===== config.mk =====
export PLATFORM = asap7
export DESIGN_NAME = fetch_stage
export DESIGN_NICKNAME = d
export VERILOG_FILES = /design/src/rtl/fetch_stage.sv
export SDC_FILE = /design/constraint.sdc
export NUM_CORES = 1
export LEC_CHECK = 0
export BUFFER_PORTS_ARGS = -buffer_cell BUFx4_ASAP7_75t_R
export CAP_MARGIN = 20
export CORE_ASPECT_RATIO = 2
export CORE_MARGIN = 2
export CORE_UTILIZATION = 45
export CORNER = BC
export CTS_CLUSTER_DIAMETER = 15
export DETAILED_ROUTE_END_ITERATION = 7
export GPL_ROUTABILITY_DRIVEN = 0
export PLACE_DENSITY = 0.7
export SLEW_MARGIN = 20
export SYNTH_ARGS = -nofsm -noshare
export SYNTH_HDL_FRONTEND = slang
export SYNTH_SLANG_ARGS = --single-unit

===== constraint.sdc =====
# times in ps, capacitances in fF
create_clock -name clk -period 310 [get_ports clk]
set_input_delay 31 -clock clk [delete_from_list [all_inputs] [get_ports clk]]
set_output_delay 31 -clock clk [all_outputs]
set_load 2 [all_outputs]

===== src/rtl/fetch_stage.sv =====
// RV32I instruction fetch: owns the PC, issues in-order word reads to instruction
// memory and buffers the returned words with their PC tags for decode.
module fetch_stage #(
    parameter logic [31:0] RESET_PC   = 32'h0000_0000,
    parameter int          FIFO_DEPTH = 2
) (
    input  logic        clk,
    input  logic        rst,
    output logic        imem_req,
    output logic [31:0] imem_addr,
    input  logic        imem_gnt,
    input  logic        imem_rvalid,
    input  logic [31:0] imem_rdata,
    input  logic        redirect,
    input  logic [31:0] redirect_pc,
    output logic        id_valid,
    input  logic        id_ready,
    output logic [31:0] id_inst,
    output logic [31:0] id_pc
);
    localparam int              PTR_W    = $clog2(FIFO_DEPTH);
    localparam int              CNT_W    = $clog2(FIFO_DEPTH + 1);
    localparam logic [31:0]     NOP      = 32'h0000_0013;
    localparam logic [31:0]     START_PC = {RESET_PC[31:2], 2'b00};
    localparam logic [CNT_W:0]  DEPTH    = (CNT_W + 1)'(FIFO_DEPTH);

    logic [31:0]      pc_q, pc_d;
    logic [CNT_W-1:0] count_q, count_d;
    logic [CNT_W-1:0] live_q, live_d;
    logic [CNT_W-1:0] drop_q, drop_d;
    logic [PTR_W-1:0] wr_q, wr_d, rd_q, rd_d;
    logic [PTR_W-1:0] tag_wr_q, tag_wr_d, tag_rd_q, tag_rd_d;

    logic [31:0] inst_mem [FIFO_DEPTH];
    logic [31:0] pc_mem   [FIFO_DEPTH];
    logic [31:0] tag_mem  [FIFO_DEPTH];

    logic             issue, resp, resp_drop, resp_live, push, pop;
    logic [CNT_W-1:0] live_ret, drop_ret;

    // A slot freed by a pop only counts from the next cycle: count_q is used, not count_d.
    assign imem_req  = !rst && !redirect
                     && (({1'b0, live_q} + {1'b0, count_q}) < DEPTH)
                     && (({1'b0, live_q} + {1'b0, drop_q})  < DEPTH);
    assign imem_addr = rst ? START_PC : pc_q;

    assign id_valid = !rst && (count_q != '0);
    assign id_inst  = id_valid ? inst_mem[rd_q] : NOP;
    assign id_pc    = id_valid ? pc_mem[rd_q]   : 32'h0;

    assign issue     = imem_req && imem_gnt;
    assign resp      = imem_rvalid && ((live_q != '0) || (drop_q != '0));
    assign resp_drop = resp && (drop_q != '0);
    assign resp_live = resp && (drop_q == '0);
    assign pop       = id_valid && id_ready;
    assign push      = resp_live && !redirect;

    // Counters after accounting for this cycle's response, before redirect/issue.
    assign drop_ret = drop_q - CNT_W'(resp_drop);
    assign live_ret = live_q - CNT_W'(resp_live);

    always_comb begin
        pc_d     = pc_q;
        count_d  = count_q;
        live_d   = live_ret;
        drop_d   = drop_ret;
        wr_d     = wr_q;
        rd_d     = rd_q;
        tag_wr_d = tag_wr_q;
        tag_rd_d = tag_rd_q;
        if (redirect) begin
            pc_d     = {redirect_pc[31:2], 2'b00};
            count_d  = '0;
            live_d   = '0;
            drop_d   = drop_ret + live_ret;
            wr_d     = '0;
            rd_d     = '0;
            tag_wr_d = '0;
            tag_rd_d = '0;
        end else begin
            live_d  = live_ret + CNT_W'(issue);
            count_d = count_q + CNT_W'(push) - CNT_W'(pop);
            if (issue) begin
                pc_d     = pc_q + 32'd4;
                tag_wr_d = tag_wr_q + PTR_W'(1);
            end
            if (resp_live) tag_rd_d = tag_rd_q + PTR_W'(1);
            if (push)      wr_d     = wr_q + PTR_W'(1);
            if (pop)       rd_d     = rd_q + PTR_W'(1);
        end
    end

    always_ff @(posedge clk) begin
        if (rst) begin
            pc_q     <= START_PC;
            count_q  <= '0;
            live_q   <= '0;
            drop_q   <= '0;
            wr_q     <= '0;
            rd_q     <= '0;
            tag_wr_q <= '0;
            tag_rd_q <= '0;
        end else begin
            pc_q     <= pc_d;
            count_q  <= count_d;
            live_q   <= live_d;
            drop_q   <= drop_d;
            wr_q     <= wr_d;
            rd_q     <= rd_d;
            tag_wr_q <= tag_wr_d;
            tag_rd_q <= tag_rd_d;
        end
    end

    // Storage needs no reset: entries are only read while count/live cover them.
    always_ff @(posedge clk) begin
        if (push) begin
            inst_mem[wr_q] <= imem_rdata;
            pc_mem[wr_q]   <= tag_mem[tag_rd_q];
        end
        if (issue) tag_mem[tag_wr_q] <= pc_q;
    end

`ifndef SYNTHESIS
    always_ff @(posedge clk) begin
        if (!rst) begin
            assert (!(imem_rvalid && (live_q == '0) && (drop_q == '0)))
                else $error("fetch_stage: imem_rvalid with no read outstanding");
        end
    end
`endif

endmodule


# Word-level counts from Yosys, hierarchy flattened
# Memories as Yosys holds them, arrays and structs flattened. A register that Yosys moved wholly into a read port is not among the register bits.
# Index checks and enable logic that the tools add are counted.
# classes
add_sub_neg,13
order_cmp,2
mux,16
n_reduce_logical,19
# op_table
operator,count
32-bit two-way mux,5
32-bit by 3-bit adder with 32-bit output (second input constant),1
1-bit logical AND,10
1-bit two-way mux,10
2-bit nonzero test,4
2-bit by 2-bit adder with 3-bit output,2
3-bit by 2-bit < comparator with 1-bit output (second input constant),2
2-bit by 1-bit subtractor with 2-bit output,3
1-bit adder (second input constant),4
2-bit by 1-bit adder with 2-bit output,2
2-bit adder,1
1-bit zero test,2
2-bit zero test,1
2-bit two-way mux,1
2-bit OR reduction,1
1-bit logical OR,1
# totals
reg_bits,42
mem_bits_rw,192
inputBits,70
output_inout_bits,98
wordCells,62
n_memories,3
# memory_table
memory,depth,width,read_ports,rd_clocked_by_memory_dff,write_ports,line,source
inst_mem,2,32,1,1,1,34,logic [31:0] inst_mem [FIFO_DEPTH];
pc_mem,2,32,1,1,1,35,logic [31:0] pc_mem [FIFO_DEPTH];
tag_mem,2,32,1,1,1,36,logic [31:0] tag_mem [FIFO_DEPTH];

# Longest topological paths before layout
# Gate-level depths: netlist of the first run.
# logic_depth
word_depth,7
ltp_mapped,9
ltp_nobuf,5

# Worst setup path before layout of the first run
# OpenSTA, ideal clock, no wires.
# synth_path
path_type,register to register
from,reg pc_q[8]
to,reg pc_q[31]
setup_time_ps,8.8
arrival_ps,229.3
required_time_ps,301.2
setup_slack_ps,71.8
path_stages_with_launch,7
synth_period_minus_slack_ps,238.2
cell_sequence,DFFHQNx1 OR5x2 OR3x1 BUFx6f OR5x2 OA211x2 OR3x2
# synth_via
elab_chain_len,3
# synth_rtl
item,line,source
"start, declared",27,"logic [31:0] pc_q, pc_d;"
"start signal, assigned",104,pc_q <= pc_d;
32-bit by 3-bit adder with 32-bit output,84,pc_d = pc_q + 32'd4;
32-bit two-way mux,83,if (issue) begin
32-bit two-way mux,71,if (redirect) begin
# No other way between the ends. The select of a mux whose other input is x is not followed.
# A chain may end at the register's enable or synchronous reset.

# Worst setup path in the final report of the first run
# layout_path
from,reg count_q[0]
to,out id_inst[24]
# layout_via
elab_chain_len,3
# layout_rtl
item,line,source
"start, declared",28,"logic [CNT_W-1:0] count_q, count_d;"
"start signal, assigned",105,count_q <= count_d;
2-bit nonzero test,47,assign id_valid = !rst && (count_q != '0);
1-bit logical AND,47,
32-bit two-way mux,48,assign id_inst = id_valid ? inst_mem[rd_q] : NOP;
"end, declared",18,"output logic [31:0] id_inst,"
# No other way between the ends.

==> results of run 1 <==
## cell usage after synthesis, drive strengths merged (8+ instances only)
| master | instances | area, µm² |
|---|---|---|
| DFFHQN | 226 | 65.9 |
| NOR2 | 177 | 15.5 |
| AO21 | 144 | 12.6 |
| NAND2 | 137 | 12.0 |
| INV | 119 | 5.21 |
| BUF | 118 | 8.86 |
| OA21 | 95 | 9.70 |
| OA211 | 63 | 7.35 |
| OR3 | 36 | 3.16 |
| AND3 | 29 | 2.54 |
| AOI21 | 25 | 2.92 |
| AO32 | 17 | 1.98 |
| OR4 | 13 | 1.33 |
| AND2 | 12 | 1.05 |
| AO22 | 12 | 1.57 |
| OAI21 | 8 | 0.933 |
| OR2 | 8 | 0.700 |
| OR5 | 8 | 0.962 |
## stage by stage
| stage | util (%) | power [mW] |
|---|---|---|
| 4_1_cts | 54.4 | 2.96 |
| 5_1_grt | 54.5 | 3.03 |
| 3_3_place_gp | 51.1 | 2.16 |
| 3_5_place_dp | 51.1 | 2.17 |
| 2_1_floorplan | - | 2.08 |
| 6_report | 54.5 | 2.95 |
## per-layer routing
metal | GRT usage, % | vias up | part of all wire, %
M2 | 16.2 | 5968 | 40
M1 | - | 4610 | -
M5 | 1.42 | 0 | 2.0
M4 | 2.17 | 50 | 8.4
M6 | 0 | 0 | 0
M3 | 15.2 | 475 | 49
M7 | 0 | - | 0
## final cells by class
type | count | area [µm²]
well taps | 194 | 5.66
multi-input cells | 811 | 78.5
fillers | 1723 | 157
repair buffers | 297 | 27.9
clock buffers | 19 | 4.69
tie cells | 4 | 0.175
clock inverters | 1 | 0.0729
inverters | 119 | 5.22
flip-flops and latches | 226 | 65.9
## worst register-to-register path, delay by kind of cell (launching register included)
family           cells  stage delay [ps]
AO/OA/AOI/OAI        1               28
flip-flops           1               51
AND/OR/NAND/NOR      4              178
## state kept, by name, summed over array words and instances, names as in the netlist, named ones only
register / flops
inst_mem: 64
pc_mem: 60
tag_mem: 60
pc_q: 30
count_q: 2
drop_q: 2
live_q: 2
rd_q: 1
tag_rd_q: 1
tag_wr_q: 1
wr_q: 1
## cell families after synthesis
| family | Yosys count | share of synthesized area [%] |
|---|---|---|
| DFF | 226 | 41.6 |
| buffers and inverters | 237 | 8.89 |
| and+or+nand+nor | 432 | 24.5 |
| AOI/OAI and AO/OA | 373 | 24.3 |
| other | 1 | 0.0276 |
| xor gates and xnor gates | 6 | 0.608 |
## timing repair
item / 4_1_cts / 5_1_grt
endpoints found under the setup margin: 0 / 9
gates resized for setup: 0 / 1
hold buffers: 90 / 6
hold endpoints to repair: 87 / 6
## worst min-delay path by stage
stage / start / end / slack (ps) / depth (start not counted)
after floorplan: redirect_pc[17] / pc_q[17] / 33 / 2
after global placement: tag_mem[0][10] / tag_mem[0][10] / 37 / 1
final: imem_rdata[25] / inst_mem[1][25] / 3 / 3
after detailed placement: tag_mem[0][24] / tag_mem[0][24] / 38 / 1
after global routing: imem_rdata[25] / inst_mem[1][25] / 0.7 / 3
after CTS: redirect_pc[24] / pc_q[24] / 0.001 / 3
## placed cells by master (no fill, tap or decap), types with 2 or more instances in the layout
master	n
TIELOx1	4
OA211x2	63
OR2x2	8
BUFx4	161
OR4x1	13
AND4x1	5
OA21x2	95
DFFHQNx2	2
BUFx16f	10
BUFx3	24
DFFHQNx1	224
XNOR2x2	5
AND5x1	2
AO22x1	12
NOR2x1	177
BUFx6f	16
OAI21x1	8
OR5x1	6
AOI22x1	4
NAND2x1	137
AND2x2	12
AO32x1	17
BUFx8	3
OR5x2	2
AND3x1	27
AND3x4	2
NOR3x1	5
AO21x1	144
INVx1	118
AOI21x1	25
BUFx2	100
OR3x1	35
## power by group through the flow
stage	logic [mW]	clock network [mW]	registers (mW)
finish	0.597	0.793	1.56
global route	0.628	0.829	1.57
CTS	0.596	0.804	1.56
detailed placement	0.568	0	1.60
global placement	0.561	0	1.60
floorplan	0.505	0	1.58
==> metrics.md, run 1 <==
| Metric | Value |
|---|---|
| Status | `finished clean` |
| Fin Clk Skew | `7.48 ps` |
| Combinational fraction of design power | `20.3%` |
| First drt pass iteration count | `4` |
| Critical path arrival | `267 ps` |
| Area post-placement | `176 µm²` |
| Critical-path cell list | `INVx1 > OA21x2 > BUFx3 > OA211x2 > BUFx4` |
| Bufs on Longest Clock Path | `3` |
| Fin Hold WS | `3.11 ps` |
| Minimum clock period | `298 ps` |
| Die X | `17.3 µm` |
| Syn Area/Cell | `0.124 µm²` |
| Buffers on Ports | `161` |
| Primary FF master, synth | `DFFHQNx1` |
| Hpwl dp | `2320 µm` |
| Max Slew Vio Count | `0` |
| Worst Max-Slew Pin Slew | `142 ps` |
| Crit-path max cell delay | `51 ps` |
| Setup bufs post-CTS | `0` |
| Critical path's top delay family | `buffers and inverters` |
| Post-Place Worst Slack | `50.7 ps` |
| Initial Util | `45.9%` |
| M4 routed wirelength | `274 µm` |
| GRT Total Usage | `7.23%` |
| Nets@finish | `1541` |
| Count of buffer and inverter cells on the critical path | `3` |
| PwrDens | `15700 mW/mm²` |
| Flops & latches, synth | `226` |
| Levels on crit path | `5` |
| Share of cells above drive strength 1 | `34.7%` |
| Area delta synth->final | `18.9%` |
| Crit path required time | `279 ps` |
| Dpl cells | `1555` |
| Sw Ratio | `25.4%` |
| CP endpoint kind | `output pin` |
| Crit path launch | `count_q[0]` |
| Fin crit share | `96.3%` |
| Design Area, Final | `188 µm²` |
| H-tree lvl count | `1` |
| CTS tree | `done` |
| DRC | `0` |
| Vias in the first global route | `10323` |
| Via/cell ratio | `6.64` |
| Synth Warn # | `1` |
| Die Ht | `30.5 µm` |
| M3 wire len | `1600 µm` |
| Reg power frac | `52.8%` |
| CTS Buf Count | `12` |
| Clock Sinks | `226` |
| GRT overflow | `0` |
| Crit path to | `id_inst[24]` |
| CP Class | `reg2out` |
| Non-filler cells, final | `1671` |
| Largest net degree at the start of global routing | `53` |
| PnR worst setup slack | `11.6 ps` |
| R2R setup slack | `52 ps` |
| First-pass GRT wire length | `5200 µm` |
| Final Hold Fails | `0` |
| Antenna Nets Post-Route | `0` |
| Critical Path Start Type | `flop` |
| DR iter-0 viols | `236` |
| Clk Latency, worst-skew pair | `63 ps` |
| # diodes | `0` |
| Die Area | `527 µm²` |
| Post-synthesis async set-or-reset flop share | `0%` |
| RSZ-0062 raised after global routing | `false` |
| Clock share of power | `26.9%` |
| WL M2 | `1320 µm` |
| CTS root buffer | `BUFx8` |
| # setup viols final | `0` |
| Fmax | `3.35 GHz` |
| Int Power | `2.20 mW` |
| Clock Pin Slew Worst Setup and Hold Paths | `15 ps` |
| Syn Inst Count | `1275` |
| Max-cap violations | `0` |
| Worst R2R End | `pc_q[31]` |
| CP Max Fanout | `23` |
| Avg WL per Cell | `1.95 µm` |
| Reg-to-Reg Start | `pc_q[4]` |
| Min-delay worst type | `in2reg` |
| Final setup TNS | `0 ps` |
| Final WL | `3260 µm` |
| Leakage power figure | `121 nW` |
| Sw Pwr | `0.750 mW` |
| CP max-delay cell | `DFFHQNx1` |
| Row count | `97` |
| Slew HR | `55.8%` |
| Vias after detailed routing | `11103` |
| R2r worst-path depth | `5` |
| Sequential share of the synthesized area | `41.6%` |
| Peak supply drop | `5550 µV` |
| Synth cell types | `34` |
| Core Box Area | `345 µm²` |
| IO Count | `168` |
| Post-synthesis cell area | `158 µm²` |
No activity file was read; power rests on OpenSTA's default activity.
==> run 2, diff against run 1 <==
--- a/config.mk
+++ b/config.mk
@@ -13,7 +13,7 @@
 export CORNER = BC
 export CTS_CLUSTER_DIAMETER = 15
 export DETAILED_ROUTE_END_ITERATION = 7
-export GPL_ROUTABILITY_DRIVEN = 0
+export GPL_ROUTABILITY_DRIVEN = 1
 export PLACE_DENSITY = 0.7
 export SLEW_MARGIN = 20
 export SYNTH_ARGS = -nofsm -noshare
==> constraint.sdc (replaced) <==
# times in ps, capacitances in fF
create_clock -name clk -period 310 [get_ports clk]
set_input_delay 62 -clock clk [delete_from_list [all_inputs] [get_ports clk]]
set_output_delay 62 -clock clk [all_outputs]
set_load 2 [all_outputs]
==> run 2 against run 1 <==
Effect of this change: count of clock-buffer cells in the layout decreased by 4; highest routed layer unchanged; largest power group unchanged; critical endpoint is now id_inst[29]; non-clock buffer count decreased by 92; maximum frequency is 0.18% lower.
==> metrics.md, run 2 (synthesis results as in run 1) <==
| Metric | Value |
|---|---|
| Share of cells above drive strength 1 | `30.4% (was 34.7%)` |
| DRC | `0 (unchanged)` |
| Minimum clock period | `299 ps (was 298 ps)` |
| Via/cell ratio | `6.79 (was 6.64)` |
| Final Hold Fails | `0 (unchanged)` |
| RSZ-0062 raised after global routing | `false (unchanged)` |
| Fmax | `3.35 GHz (about the same)` |
| Commonest cells after routing, fill and taps aside | `DFFHQNx1 (222), NOR2x1 (177), BUFx4 (161), AO21x1 (144), NAND2x1 (137) (was DFFHQNx1 (224), NOR2x1 (177), BUFx4 (161), AO21x1 (144), NAND2x1 (137))` |
| DR iter-0 viols | `350 (was 236)` |
| # setup viols final | `0 (unchanged)` |
| Crit path required time | `248 ps (was 279 ps)` |
| Final setup TNS | `0 ps (unchanged)` |
| Critical Path Start Type | `flop (unchanged)` |
| Leakage power figure | `117 nW (was 121 nW)` |
| Clk Latency, worst-skew pair | `61 ps (was 63 ps)` |
| IO Count | `168 (unchanged)` |
| Post-Place Worst Slack | `43.8 ps (was 50.7 ps)` |
| Nets@finish | `1449 (was 1541)` |
| Peak supply drop | `5260 µV (was 5550 µV)` |
| Die Area | `527 µm² (unchanged)` |
| CTS Buf Count | `12 (unchanged)` |
| Row count | `97 (unchanged)` |
| Hpwl dp | `2340 µm (was 2320 µm)` |
| Overall power | `2.88 mW (was 2.95 mW)` |
| Antenna Nets Post-Route | `0 (unchanged)` |
| Min-delay worst type | `in2reg (unchanged)` |
| GRT overflow | `0 (unchanged)` |
| Area delta synth->final | `14.5% (was 18.9%)` |
| Bufs on Longest Clock Path | `3 (unchanged)` |
| CP endpoint kind | `output pin (unchanged)` |
| Reg area | `66.0 µm² (was 65.9 µm²)` |
| CTS root buffer | `BUFx8 (unchanged)` |
| GRT Total Usage | `7.13% (was 7.23%)` |
| PwrDens | `15900 mW/mm² (was 15700 mW/mm²)` |
| CP Class | `reg2out (unchanged)` |
| Critical-path cell list | `INVx1 > OA21x2 > BUFx6f > OA211x2 > BUFx4 (was INVx1 > OA21x2 > BUFx3 > OA211x2 > BUFx4)` |
| PnR worst setup slack | `11.1 ps (was 11.6 ps)` |
| CP max-delay cell | `DFFHQNx2 (was DFFHQNx1)` |
| # diodes | `0 (unchanged)` |
| Vias in the first global route | `9790 (was 10323)` |
| Clock Sinks | `226 (unchanged)` |
| Most common cell after layout, fill and taps aside | `DFFHQNx1 (unchanged)` |
| Status | `finished clean (unchanged)` |
| Final GP Congestion | `0.540` |
| Max-cap violations | `0 (unchanged)` |
| Fillcell total | `1774 (was 1723)` |
| Multi-input gate area | `78.5 µm² (unchanged)` |
| First-pass GRT wire length | `5060 µm (was 5200 µm)` |
| Slew HR | `52.1% (was 55.8%)` |
| CP Max Fanout | `31 (was 23)` |
| Critical path's top delay family | `compound AO/OA/AOI/OAI gates (was buffers and inverters)` |
| Clock Pin Slew Worst Setup and Hold Paths | `15 ps (about the same)` |
| Crit-path max cell delay | `45 ps (was 51 ps)` |
| Count of buffer and inverter cells on the critical path | `3 (unchanged)` |
| Die Ht | `30.5 µm (unchanged)` |
| Fin crit share | `96.4% (was 96.3%)` |
| Critical path arrival | `237 ps (was 267 ps)` |
| Core Box Area | `345 µm² (unchanged)` |
| Largest net degree at the start of global routing | `48 (was 53)` |
| Avg WL per Cell | `2.02 µm (was 1.95 µm)` |
| First drt pass iteration count | `3 (was 4)` |
| Final WL | `3200 µm (was 3260 µm)` |
| Max reg flops | `64 (unchanged)` |
| Die X | `17.3 µm (unchanged)` |
| Initial Util | `45.9% (unchanged)` |
| Fin Clk Skew | `6.47 ps (was 7.48 ps)` |
| Max Slew Vio Count | `0 (unchanged)` |
| Buffers on Ports | `161 (unchanged)` |
| CTS tree | `done (unchanged)` |
| Largest reg by FF count | `inst_mem (unchanged)` |
| Vias after detailed routing | `10718 (was 11103)` |
| H-tree lvl count | `1 (unchanged)` |
| Worst Max-Slew Pin Slew | `153 ps (was 142 ps)` |
| Regs by FF count | `inst_mem x64, pc_mem x60, tag_mem x60 (unchanged)` |
==> run 2: cell types whose count changed in the layout (fill, tap and decap cells not counted), sizes merged <==
cell / previous run / this run
BUF: 316 / 220
INV: 120 / 124
==> run 2: cell type report <==
type	count	area share [%]
Inverter	119	2.87
Tie cell	4	0.0965
Clock inverter	5	0.217
Sequential cell	226	36.4
Multi-Input combinational cell	811	43.3
Tap cell	194	3.12
Clock buffer	15	2.23
Timing Repair Buffer	205	11.8
==> run 2: worst paths after layout <==
check,from,to,slack [ps],cells after the start
min,imem_rdata[4],inst_mem[0][4],19,2
max reg2reg,pc_q[4],pc_q[31],53,5
min reg2reg,tag_mem[0][27],tag_mem[0][27],38,1
max,count_q[0],id_inst[29],11,5
==> run 2: where the power goes <==
group	total, mW	internal, mW	switching (mW)
sequential	1.56	1.41	0.149
combinational	0.571	0.348	0.223
clock	0.747	0.373	0.374
==> run 2: per-layer routing <==
| layer | up-vias | part of all wire (%) | track usage (%) | wire length [µm] |
|---|---|---|---|---|
| M7 | - | 0 | 0 | 0 |
| M6 | 0 | 0 | 0 | 0 |
| M5 | 0 | 2.3 | 1.55 | 73 |
| M4 | 61 | 10 | 2.63 | 324 |
| M3 | 528 | 48 | 14.4 | 1530 |
| M2 | 5703 | 40 | 16.1 | 1270 |
| M1 | 4426 | - | - | - |
==> run 2: timing repair <==
action                                  in CTS  in global routing
setup buffers                                2                  2
endpoints found under the setup margin      17                 41
gates resized for setup                      1                  1
hold buffers                                 0                  0
hold endpoints to repair                     0                  0
==> run 2: worst register-to-register path, stage by stage (launching register included) <==
cell and delay (ps):
DFFHQNx1 53, OR5x2 51, OR3x1 41, OR5x2 55, OA211x2 28, OR3x2 24
==> run 2: metrics by stage <==
step                hold WS (ps)  utilization, %  instances  area, µm²
global route                15.0            52.5       1579        181
floorplan                   36.6               -       1278        158
finish                      19.1            52.5       1579        181
detailed placement          37.6            51.1       1555        176
CTS                         15.0            52.5       1577        181
global placement            37.3            51.1       1555        176
==> run 3, diff against run 2 <==
--- a/config.mk
+++ b/config.mk
@@ -7,6 +7,8 @@
 export LEC_CHECK = 0
 export BUFFER_PORTS_ARGS = -buffer_cell BUFx4_ASAP7_75t_R
 export CAP_MARGIN = 20
+export CELL_PAD_IN_SITES_DETAIL_PLACEMENT = 1
+export CELL_PAD_IN_SITES_GLOBAL_PLACEMENT = 1
 export CORE_ASPECT_RATIO = 2
 export CORE_MARGIN = 2
 export CORE_UTILIZATION = 45
@@ -14,7 +16,7 @@
 export CTS_CLUSTER_DIAMETER = 15
 export DETAILED_ROUTE_END_ITERATION = 7
 export GPL_ROUTABILITY_DRIVEN = 1
-export PLACE_DENSITY = 0.7
+export PLACE_DENSITY = 0.85
 export SLEW_MARGIN = 20
 export SYNTH_ARGS = -nofsm -noshare
 export SYNTH_HDL_FRONTEND = slang
==> run 3 against run 2 <==
Effect of this change: flip-flop and latch count unchanged; maximum frequency down 2.9%; final area up 0.80%.
==> metrics.md, run 3 (synthesis results as in run 1) <==
| Metric | Value |
|---|---|
| Hpwl dp | `2550 µm (was 2340 µm)` |
| CTS root buffer | `BUFx8 (unchanged)` |
| Share of cells above drive strength 1 | `31.0% (was 30.4%)` |
| Regs by FF count | `inst_mem x64, pc_mem x60, tag_mem x60 (unchanged)` |
| Critical-path cell list | `INVx2 > OA21x2 > BUFx10 > OA211x2 > BUFx4 (was INVx1 > OA21x2 > BUFx6f > OA211x2 > BUFx4)` |
| Die Ht | `30.5 µm (unchanged)` |
| Count of buffer and inverter cells on the critical path | `3 (unchanged)` |
| Most common cell after layout, fill and taps aside | `DFFHQNx1 (unchanged)` |
| Final GP Congestion | `0.545 (was 0.540)` |
| DRC | `0 (unchanged)` |
| Post-Place Worst Slack | `28.1 ps (was 43.8 ps)` |
| First drt pass iteration count | `3 (unchanged)` |
| Max-cap violations | `0 (unchanged)` |
| Largest reg by FF count | `inst_mem (unchanged)` |
| CP Class | `reg2out (unchanged)` |
| Overall power | `2.96 mW (was 2.88 mW)` |
| IO Count | `168 (unchanged)` |
| Fin crit share | `99.4% (was 96.4%)` |
| CTS Buf Count | `12 (unchanged)` |
| Minimum clock period | `308 ps (was 299 ps)` |
| CTS Hold Bufs | `0 (unchanged)` |
| Fmax | `3.25 GHz (was 3.35 GHz)` |
| Status | `finished clean (unchanged)` |
| CTS tree | `done (unchanged)` |
| CP endpoint kind | `output pin (unchanged)` |
| Largest net degree at the start of global routing | `94 (was 48)` |
| Buffers on Ports | `161 (unchanged)` |
| # setup viols final | `0 (unchanged)` |
| Clk Latency, worst-skew pair | `63 ps (was 61 ps)` |
| Fin Clk Skew | `7.48 ps (was 6.47 ps)` |
| Initial Util | `45.9% (unchanged)` |
| Vias in the first global route | `10681 (was 9790)` |
| Row count | `97 (unchanged)` |
| Clock Pin Slew Worst Setup and Hold Paths | `17 ps (was 15 ps)` |
| Final setup TNS | `0 ps (unchanged)` |
| Vias after detailed routing | `10937 (was 10718)` |
| Avg WL per Cell | `2.22 µm (was 2.02 µm)` |
| GRT overflow | `0 (unchanged)` |
| Crit path required time | `248 ps (about the same)` |
| CP max-delay cell | `DFFHQNx2 (unchanged)` |
| Bufs on Longest Clock Path | `3 (unchanged)` |
| PnR worst setup slack | `2.00 ps (was 11.1 ps)` |
| H-tree lvl count | `1 (unchanged)` |
| Slew HR | `62.9% (was 52.1%)` |
| # diodes | `0 (unchanged)` |
| Via/cell ratio | `6.92 (was 6.79)` |
| Leakage power figure | `119 nW (was 117 nW)` |
| Antenna Nets Post-Route | `0 (unchanged)` |
| Worst Max-Slew Pin Slew | `119 ps (was 153 ps)` |
| DR iter-0 viols | `222 (was 350)` |
| Peak supply drop | `4540 µV (was 5260 µV)` |
| GRT Total Usage | `7.75% (was 7.13%)` |
| Final Hold Fails | `0 (unchanged)` |
| CP Max Fanout | `41 (was 31)` |
| Die X | `17.3 µm (unchanged)` |
| Max Slew Vio Count | `0 (unchanged)` |
| Die Area | `527 µm² (unchanged)` |
| Critical Path Start Type | `flop (unchanged)` |
| Critical path's top delay family | `compound AO/OA/AOI/OAI gates (unchanged)` |
| Core Box Area | `345 µm² (unchanged)` |
| Final WL | `3510 µm (was 3200 µm)` |
| First-pass GRT wire length | `5520 µm (was 5060 µm)` |
| Nets@finish | `1450 (was 1449)` |
| Critical path arrival | `246 ps (was 237 ps)` |
| Clock Sinks | `226 (unchanged)` |
| Crit-path max cell delay | `49 ps (was 45 ps)` |
| Commonest cells after routing, fill and taps aside | `DFFHQNx1 (222), NOR2x1 (177), BUFx4 (161), AO21x1 (144), NAND2x1 (131) (was DFFHQNx1 (222), NOR2x1 (177), BUFx4 (161), AO21x1 (144), NAND2x1 (137))` |
| Fillcell total | `2348 (was 1774)` |
| Min-delay worst type | `in2reg (unchanged)` |
| PwrDens | `16200 mW/mm² (was 15900 mW/mm²)` |
| Max reg flops | `64 (unchanged)` |
| Area delta synth->final | `15.4% (was 14.5%)` |
[run 3: cell count changes in the layout (fill, tap and decap cells not counted), moves of 2 or more]
cell     before  now
BUFx24        0    2
BUFx4f        0    2
BUFx6f       18   11
INVx3         4    1
BUFx3        26   31
NAND2x1     137  131
NAND2x2       0    6
[run 3: tightest hold or removal path, stage by stage]
cell and delay [ps]:
BUFx4 16, AOI22x1 7, OAI21x1 7
[run 3: worst paths after layout]
kind / from / end / slack (ps) / depth (start not counted)
hold / removal: redirect_pc[17] / pc_q[17] / 17 / 3
hold reg to reg: tag_mem[0][24] / tag_mem[0][24] / 38 / 1
setup / recovery: count_q[0] / id_pc[2] / 2 / 5
setup reg to reg: pc_q[4] / pc_q[31] / 46 / 5
[run 3: layer usage]
layer	track usage [%]	routed length, µm	up-vias
M7	0	0	-
M3	16.8	1780	414
M2	16.6	1370	6042
M1	-	-	4428
M4	2.40	282	53
M6	0	0	0
M5	1.60	79	0
[run 3: power breakdown]
part	internal (mW)	switching [mW]
clock network	0.428	0.385
logic	0.352	0.227
registers	1.41	0.154
[run 3: cell type report]
type | count | area (µm²) | area share (%)
clock buffers | 18 | 4.71 | 2.58
clock inverters | 2 | 0.423 | 0.231
inverters | 119 | 5.22 | 2.86
multi-input cells | 811 | 78.8 | 43.1
flip-flops and latches | 226 | 66.0 | 36.1
well taps | 194 | 5.66 | 3.10
tie cells | 4 | 0.175 | 0.0958
repair buffers | 206 | 21.7 | 11.9
[run 3: what timing repair did]
item | in CTS | in global routing
setup buffers | 1 | 5
pin swaps | 0 | 18
gates cloned | 0 | 1
resized for setup | 2 | 8
setup endpoints to repair | 22 | 33
[run 3: per-stage QoR]
step	std cells	util [%]	hold slack, ps	area (µm²)
3_5_place_dp	1553	51.1	37.7	176
2_1_floorplan	1278	-	36.6	158
6_report	1580	52.9	16.9	183
3_3_place_gp	1553	51.1	37.3	176
4_1_cts	1574	52.6	15.5	181
5_1_grt	1580	52.9	14.3	183
